`config.mk`:
```
export PLATFORM = ihp-sg13g2
export DESIGN_NAME = random_access_memory
export DESIGN_NICKNAME = d
export VERILOG_FILES = /design/src/rtl/cpu_pkg.sv /design/src/rtl/button_debouncer.sv /design/src/rtl/random_access_memory.sv
export SDC_FILE = /design/constraint.sdc
export NUM_CORES = 1
export LEC_CHECK = 0
export BUFFER_PORTS_ARGS = -buffer_cell sg13g2_buf_2
export CAP_MARGIN = 10
export CORE_MARGIN = 22
export CORE_UTILIZATION = 30
export DETAILED_ROUTE_END_ITERATION = 12
export MAX_ROUTING_LAYER = Metal4
export PLACE_DENSITY = 0.44
export SLEW_MARGIN = 20
export SYNTH_ARGS = -nofsm -noshare
export SYNTH_HDL_FRONTEND = slang
export SYNTH_HIERARCHICAL = 1
export SYNTH_SLANG_ARGS = --single-unit
```
`constraint.sdc`:
```
create_clock -name clk -period 2.95 [get_ports clk]
set_input_delay 0.1475 -clock clk [delete_from_list [all_inputs] [get_ports clk]]
set_output_delay 0.1475 -clock clk [all_outputs]
set_load 0.01 [all_outputs]
```
`src/rtl/cpu_pkg.sv`:
```
// Shared widths and FSM state type for the 16x8 RAM.
// The pushbutton debouncer uses the FSM state type as well.
package cpu_pkg;

    localparam int ADDR_W    = 4;
    localparam int DATA_W    = 8;
    localparam int MEM_DEPTH = 16;

    typedef enum logic [1:0] {
        IDLE         = 2'd0,
        DEBOUNCE     = 2'd1,
        WRITE        = 2'd2,
        WAIT_RELEASE = 2'd3
    } ram_state_t;

endpackage

```
`src/rtl/button_debouncer.sv`:
```
// Synchronizes and debounces a raw pushbutton, emitting one single-cycle
// pulse per accepted press. Suitable for any front-panel button.
module button_debouncer
    import cpu_pkg::*;
#(
    parameter int DEBOUNCE_CYCLES = 4
) (
    input  logic clk,
    input  logic rst,
    input  logic raw,
    input  logic enable,
    output logic pressed_pulse,
    output logic busy
);

    localparam int CNT_W = $clog2(DEBOUNCE_CYCLES) + 1;
    localparam logic [CNT_W-1:0] LAST_CNT = CNT_W'(DEBOUNCE_CYCLES - 1);
    localparam logic [CNT_W-1:0] CNT_MAX  = {CNT_W{1'b1}};

    logic [1:0]       sync_r;
    logic             btn_s;
    ram_state_t       state_r;
    logic [CNT_W-1:0] cnt_r;
    logic             pulse_r;
    logic             busy_r;

    assign btn_s         = sync_r[1];
    assign pressed_pulse = pulse_r;
    assign busy          = busy_r;

    // Two-flop synchronizer for the asynchronous button input
    always_ff @(posedge clk or posedge rst) begin
        if (rst) begin
            sync_r <= 2'b00;
        end else begin
            sync_r <= {sync_r[0], raw};
        end
    end

    // Press FSM; the pulse is high exactly during WRITE, dropping enable aborts
    always_ff @(posedge clk or posedge rst) begin
        if (rst) begin
            state_r <= IDLE;
            cnt_r   <= {CNT_W{1'b0}};
            pulse_r <= 1'b0;
            busy_r  <= 1'b0;
        end else begin
            pulse_r <= 1'b0;
            case (state_r)
                IDLE: begin
                    if (enable && btn_s) begin
                        state_r <= DEBOUNCE;
                        cnt_r   <= {CNT_W{1'b0}};
                        busy_r  <= 1'b1;
                    end else begin
                        busy_r  <= 1'b0;
                    end
                end
                DEBOUNCE: begin
                    if (!enable || !btn_s) begin
                        state_r <= IDLE;
                        busy_r  <= 1'b0;
                    end else if (cnt_r >= LAST_CNT) begin
                        state_r <= WRITE;
                        pulse_r <= 1'b1;
                    end else if (cnt_r < CNT_MAX) begin
                        cnt_r   <= cnt_r + CNT_W'(1);
                    end
                end
                WRITE: begin
                    if (!enable) begin
                        state_r <= IDLE;
                        busy_r  <= 1'b0;
                    end else begin
                        state_r <= WAIT_RELEASE;
                    end
                end
                WAIT_RELEASE: begin
                    if (!enable || !btn_s) begin
                        state_r <= IDLE;
                        busy_r  <= 1'b0;
                    end
                end
                default: begin
                    state_r <= IDLE;
                    busy_r  <= 1'b0;
                end
            endcase
        end
    end

endmodule

```
`src/rtl/random_access_memory.sv`:
```
// 16x8 RAM with combinational reads, bus writes, and debounced manual
// programming from front-panel switches.
module random_access_memory
    import cpu_pkg::*;
#(
    parameter int DEBOUNCE_CYCLES = 4
) (
    input  logic              clk,
    input  logic              rst,
    input  logic [ADDR_W-1:0] address,
    input  logic              read_from_bus,
    input  logic              write_to_bus,
    input  logic [DATA_W-1:0] bus_in,
    output logic [DATA_W-1:0] bus_out,
    input  logic              manual_mode,
    input  logic [DATA_W-1:0] manual_switches,
    input  logic              manual_write,
    output logic [DATA_W-1:0] contents,
    output logic              manual_busy
);

    logic [DATA_W-1:0] mem_r [MEM_DEPTH];
    logic              manual_pulse_s;
    logic              manual_we_s;
    logic              bus_we_s;

    button_debouncer #(
        .DEBOUNCE_CYCLES(DEBOUNCE_CYCLES)
    ) u_debouncer (
        .clk          (clk),
        .rst          (rst),
        .raw          (manual_write),
        .enable       (manual_mode),
        .pressed_pulse(manual_pulse_s),
        .busy         (manual_busy)
    );

    // A WRITE cycle coinciding with manual_mode falling must not store
    assign manual_we_s = manual_pulse_s && manual_mode;
    assign bus_we_s    = read_from_bus && !manual_mode;

    // Storage array: cleared on reset, one write source at a time by mode
    always_ff @(posedge clk or posedge rst) begin
        if (rst) begin
            for (int i = 0; i < MEM_DEPTH; i++) begin
                mem_r[i] <= {DATA_W{1'b0}};
            end
        end else if (bus_we_s) begin
            mem_r[address] <= bus_in;
        end else if (manual_we_s) begin
            mem_r[address] <= manual_switches;
        end
    end

    // Zero-latency read paths for the LEDs and the bus
    always_comb begin
        contents = mem_r[address];
        if (write_to_bus) begin
            bus_out = mem_r[address];
        end else begin
            bus_out = {DATA_W{1'b0}};
        end
    end

endmodule

```
==> flow_metrics.tcl, run 1 <==
set metrics [dict create \
    violations "max-fanout violations" \
    critical_path.top_delay_family "buffers and inverters" \
    start_kind "input pin" \
    crit_cells 7 \
    synth_area_per_cell_um2 28.5 \
    worst_ep_required_time_ns 2.80 \
    max_stage_delay_ns 0.39 \
    postLayoutCellArea_um2 13800 \
    totalWireLength_um 23600 \
    cap_violations 0 \
    dp_cells 493 \
    antenna_found_initial 0 \
    crit_path_cell_trace "buf_2 -> buf_1 -> buf_1 -> mux4_1 -> mux4_1 -> and2_1 -> buf_2" \
    worstSetupPathType "in -> out" \
    synth_cells 423 \
    fillers 2373 \
    drive_above_1_share_pct 17.7 \
    num_rows 52 \
    reg2reg_depth 5 \
    worstSkewPairLatency_ns 0.36 \
    yosysWarnings 4 \
    finalClockSkew_ns 0.00416 \
    finalPower_mw 6.03 \
    antenna-diode-count 0 \
    yosysSeqAreaShare_pct 55.6 \
    drt_drc_violations_left 0 \
    synth_seq_cells 137 \
    grt_first_pass_wirelength_um 34800 \
    status "finished, violations left" \
    io_buffers 42 \
    coreArea_um2 39300 \
    cp.arrival_ns 1.65 \
    yosysTopAreaCellShare_pct 55.6 \
    path_buf_inv 4 \
    firstDrtPassIters 4 \
    fin_cells 553 \
    gp_congestion 0.572 \
    hold_class "in -> async" \
    cts_tree "done" \
    finalCriticalPeriod_ns 1.80 \
    drtIter0Drc 142 \
    cts_max_level 5 \
    maxSlewHeadroom_pct 66.9 \
    die_w_um 245 \
    initial_core_util_pct 30.7 \
    synth_area_leaders "dfrbpq_1 (56%), mux2_1 (20%), mux4_1 (13%), buf_8 (3.3%), buf_4 (2.0%)" \
    area_growth_pct 14.5 \
    tns_ns 0 \
    path_clk_slew_ns 0.02 \
    dieArea_um2 59800 \
    taps 0 \
    fin_crit_sh_pct 61.0 \
    cts_root_buffer "buf_8" \
    grtUsageTotal_pct 7.47 \
    crit_fanout 8 \
    ant_nets 0 \
    die_h_um 245 \
    grt_max_degree 17 \
    slew_viol_final 0 \
    utilization_pct 35.1 \
    synth_top_area_cell "dfrbpq_1" \
    vias 3865 \
    ir_drop_uv 3290 \
    cts_resized 0 \
    slowest_stage "buf_1" \
    grt_pass1_vias 4410 \
    drv_fanout 1 \
    grt-ovfl-total 0 \
    worst_pin_slew_ns 0.829 \
    rsz0062_at_grt "false" \
    placedInstanceArea_um2 12200 \
    p_leak_nw 1700 \
    cts_sinks 137 \
    cts.path.max_buffers 3 \
    cts_buffers 49 \
    synth_area_um2 12100 \
    fmax_mhz 556 \
    vias_per_cell 6.99 \
    hpwl_um 17400 \
    synth.net_count 449 \
    cp-end-kind "primary output" \
    cellPowerDensity_nw_per_um2 436 \
    io_pins 43 \
    ys_types 23 \
    hold_violations 0 \
    detail_route.wl_per_cell_um 42.6 \
    setup_violations 0 \
    nets 572 \
]
[worst reg2reg max path, stage delays in order (launching register included)]
cell and delay [ns]:
dfrbpq_1 0.17, mux2_2 0.11, buf_1 0.15, nand4_1 0.55, buf_1 0.28, mux2_1 0.17
[Yosys cell counts]
library cell and n:
inv_1 8, inv_2 2, dfrbpq_1 137, and4_1 4, buf_1 1, nor2b_2 2, buf_4 17, mux2_2 1
nand2_1 1, buf_2 13, nor2b_1 3, mux2_1 136, and2_1 10, nand2b_1 2, a21oi_1 4, nor2_1 2
nand4_1 12, mux4_1 40, o21ai_1 6, a22oi_1 2, or2_1 2, buf_8 17, nand3b_1 1
[worst paths after layout]
kind,end,start,slack [ns]
min in group clk,mem_r[57],bus_in[1],0.10
worst min-delay path,u_debouncer/busy,rst,0.05
worst max-delay path,bus_out[1],address[3],1.15
worst min register to register,u_debouncer/sync_r[1],u_debouncer/sync_r[0],0.19
max in group asynchronous,mem_r[54],rst,1.90
worst max register to register,mem_r[76],u_debouncer/pressed_pulse,1.40
[area by class of cell]
type	instances	area, um^2	area share, %
Sequential cell	137	6710	48.6
Multi-Input combinational cell	228	4530	32.8
Clock buffer	49	1500	10.9
Timing Repair Buffer	120	969	7.01
Inverter	10	58.1	0.420
Clock inverter	9	49.0	0.355
[state kept, by name (all words and copies together), names as in the netlist]
signal / cells
mem_r: 128
u_debouncer/busy: 1
u_debouncer/cnt_r: 3
u_debouncer/pressed_pulse: 1
u_debouncer/state_r: 2
u_debouncer/sync_r: 2
[cell families (layout without fill, tap and decap cells)]
logic type / count (synthesis) / in the layout / synth area share [%]
AOI/OAI and AO/OA: 12 / 12 / 0.931
DFF: 137 / 137 / 55.6
muxes: 177 / 177 / 33.2
buffers and inverters: 58 / 188 / 6.89
and+or+nand+nor: 39 / 39 / 3.34
[per-layer routing]
layer	wire length, um	track usage (%)
Metal2	12900	13.2
Metal4	148	0
Metal5	0	-
Metal3	10600	8.88
[cells in the final DEF, fill, tap and decap left out, drive strengths merged]
master	synthesis	layout
a21oi	4	4
a22oi	2	2
and2	10	10
and4	4	4
buf	48	167
dfrbpq	137	137
dlygate4sd3	0	2
inv	10	19
mux2	137	137
mux4	40	40
nand2	1	1
nand2b	2	2
nand3b	1	1
nand4	12	12
nor2	2	2
nor2b	5	5
o21ai	6	6
or2	2	2
[through the flow]
step	setup WS (ns)	hold WS [ns]
5_1_grt	1.04	0.0487
3_3_place_gp	1.08	0.188
6_report	1.15	0.0539
3_5_place_dp	1.14	0.188
4_1_cts	1.13	0.0321
2_1_floorplan	0.406	0.180
[where the power goes]
| part | internal (mW) | switching [mW] | total, mW |
|---|---|---|---|
| clock network | 1.61 | 0.667 | 2.28 |
| logic | 0.369 | 0.207 | 0.577 |
| registers | 3.03 | 0.138 | 3.17 |
| total | 5.01 | 1.01 | 6.03 |
[repair_timing]
action | 4_1_cts | 5_1_grt
setup buffers | 0 | 0
hold endpoints to repair | 4 | 0
hold buffers | 2 | 0
(Power assumes the default switching activity.)
==> inputs of run 2 (changes only) <==
--- a/config.mk
+++ b/config.mk
@@ -11,7 +11,7 @@
 export CORE_UTILIZATION = 30
 export DETAILED_ROUTE_END_ITERATION = 12
 export MAX_ROUTING_LAYER = Metal4
-export PLACE_DENSITY = 0.44
+export PLACE_DENSITY = 0.46
 export SLEW_MARGIN = 20
 export SYNTH_ARGS = -nofsm -noshare
 export SYNTH_HDL_FRONTEND = slang
==> constraint.sdc (replaced) <==
create_clock -name clk -period 1.5 [get_ports clk]
set_input_delay 0.075 -clock clk [delete_from_list [all_inputs] [get_ports clk]]
set_output_delay 0.075 -clock clk [all_outputs]
set_load 0.01 [all_outputs]
==> run 2 against run 1 <==
- the run still ends with max-fanout violations unresolved
- first-iteration DRC count down 6.3%
- utilization up 0.53 points
- worst setup slack worse by 0.91 ns
- clock-buffer cell count unchanged
- worst hold slack worse by 0.0010 ns
- final cell count up 3.1%
- register-to-register slack worse by 1.1 ns
- largest cell class unchanged
- highest routed layer unchanged
==> flow_metrics.tcl, run 2 (synthesis results as in run 1) <==
set metrics [dict create \
    status "finished, violations left" \
    violations "max-fanout violations" \
    grt-ovfl-total 0 \
    hold_violations 0 \
    min-delay-start "manual_switches[7]" \
    drv_fanout 1 \
    r2r-end "mem_r[18]" \
    fin_crit_sh_pct 83.6 \
    grt_max_degree 17 \
    grt_pass1_vias 4611 \
    min_path_cells 3 \
    maxSlewHeadroom_pct 86.0 \
    finalCriticalPeriod_ns 1.25 \
    cellPowerDensity_nw_per_um2 849 \
    antenna-diode-count 0 \
    slew_viol_final 0 \
    worst_pin_slew_ns 0.350 \
    area_growth_pct 16.2 \
    finalClockSkew_ns 0.00469 \
    rrSetupSlack_ns 0.31 \
    cp.arrival_ns 1.50 \
    ant_nets 0 \
    die_h_um 245 \
    drt_drc_violations_left 0 \
    cts_sinks 137 \
    firstDrtPassIters 4 \
    totalWireLength_um 24400 \
    coreArea_um2 39300 \
    start_kind "input pin" \
    final_common_cell "dfrbpq_1" \
    vias 3964 \
    path_clk_slew_ns 0.02 \
    grt_first_pass_wirelength_um 36100 \
    num_rows 52 \
    vias_per_cell 6.95 \
    io_pins 43 \
    worstSetupPathType "in -> reg" \
    grtUsageTotal_pct 7.74 \
    io_buffers 42 \
    p_leak_nw 1690 \
    mostFrequentLayoutCells "dfrbpq_1 (137), mux2_1 (136), buf_1 (77)" \
    cp-end-kind "flip-flop" \
    cts.path.max_buffers 3 \
    fmax_mhz 797 \
    cts_root_buffer "buf_8" \
    ir_drop_uv 10800 \
    reg2reg_depth 5 \
    worst_ep_required_time_ns 1.75 \
    crit_fanout 8 \
    cap_violations 0 \
    nets 589 \
    dieArea_um2 59800 \
    die_w_um 245 \
    gp_congestion 0.576 \
    cts_tree "done" \
    setup_violations 0 \
    largest_reg_flops 128 \
    cts_buffers 49 \
    cts_resized 0 \
    hold_class "in -> reg" \
    detail_route.wl_per_cell_um 42.8 \
    rsz0062_at_grt "false" \
    drtIter0Drc 133 \
    initial_core_util_pct 30.7 \
    worstReg2RegStart "u_debouncer/pressed_pulse" \
    tns_ns 0 \
    regMostFlops "mem_r" \
    hpwl_um 17800 \
    drive_above_1_share_pct 19.6 \
    utilization_pct 35.6 \
    cts_max_level 5 \
    reg.largest.list "mem_r (128), u_debouncer/cnt_r (3)" \
    min_to "mem_r[15]" \
    antenna_found_initial 0 \
    worstSkewPairLatency_ns 0.36 \
    taps 0 \
]
[run 2: cell types whose count changed in the layout (fill, tap and decap cells not counted)]
cell,delta
buf_1,+3
buf_4,+1
dlygate4sd3_1,+1
inv_1,-1
buf_2,+9
buf_8,+3
inv_2,+1
[run 2: area by class of cell]
type / count / area, um^2
repair buffers: 137 / 1170
clock inverters: 9 / 49.0
clock buffers: 49 / 1500
inverters: 10 / 59.9
fillers: 2374 / 25300
multi-input cells: 228 / 4530
flip-flops and latches: 137 / 6710
[run 2: critical path, stage by stage]
cell and delay [ns]:
dlygate4sd3_1 0.36, buf_2 0.11, mux2_2 0.20, buf_1 0.17
nand4_1 0.18, buf_1 0.23, mux2_1 0.18
[run 2: worst max path at each step]
stage / start / endpoint / slack [ns] / depth (start not counted)
CTS: mem_r[84] / bus_out[4] / 0.23 / 4
finish: manual_mode / mem_r[18] / 0.25 / 7
floorplan: rst / mem_r[0] / 0.1 / 1
detailed placement: address[3] / bus_out[4] / 0.25 / 6
global placement: address[3] / bus_out[4] / 0.25 / 6
global route: mem_r[92] / bus_out[4] / 0.17 / 4
[run 2: metal layers]
layer	track usage, %	vias up	wire length, um	part of all wire (%)
Metal1	-	1999	-	-
Metal2	13.3	1947	13000	53
Metal3	9.28	18	11200	46
Metal4	0.184	0	187	0.77
Metal5	-	-	0	0
[run 2: through the flow]
step / area [um^2] / instances / power (mW) / hold slack [ns] / worst slack [ns]
after global routing: 14000 / 570 / 12.3 / 0.0610 / 0.165
after CTS: 14000 / 570 / 12.0 / 0.0391 / 0.228
after detailed placement: 12400 / 509 / 7.43 / 0.170 / 0.245
after global placement: 12400 / 509 / 7.41 / 0.168 / 0.247
final: 14000 / 570 / 11.9 / 0.0529 / 0.245
after floorplan: 12100 / 423 / 7.10 / 0.107 / 0.0964
[run 2: what timing repair did]
item,in CTS,in global routing
hold buffers,3,0
setup buffers,0,0
endpoints found under the hold margin,8,0
[run 2: power breakdown]
group	internal (mW)	switching [mW]
logic	0.735	0.422
registers	5.96	0.262
clock network	3.17	1.35
total	9.87	2.03
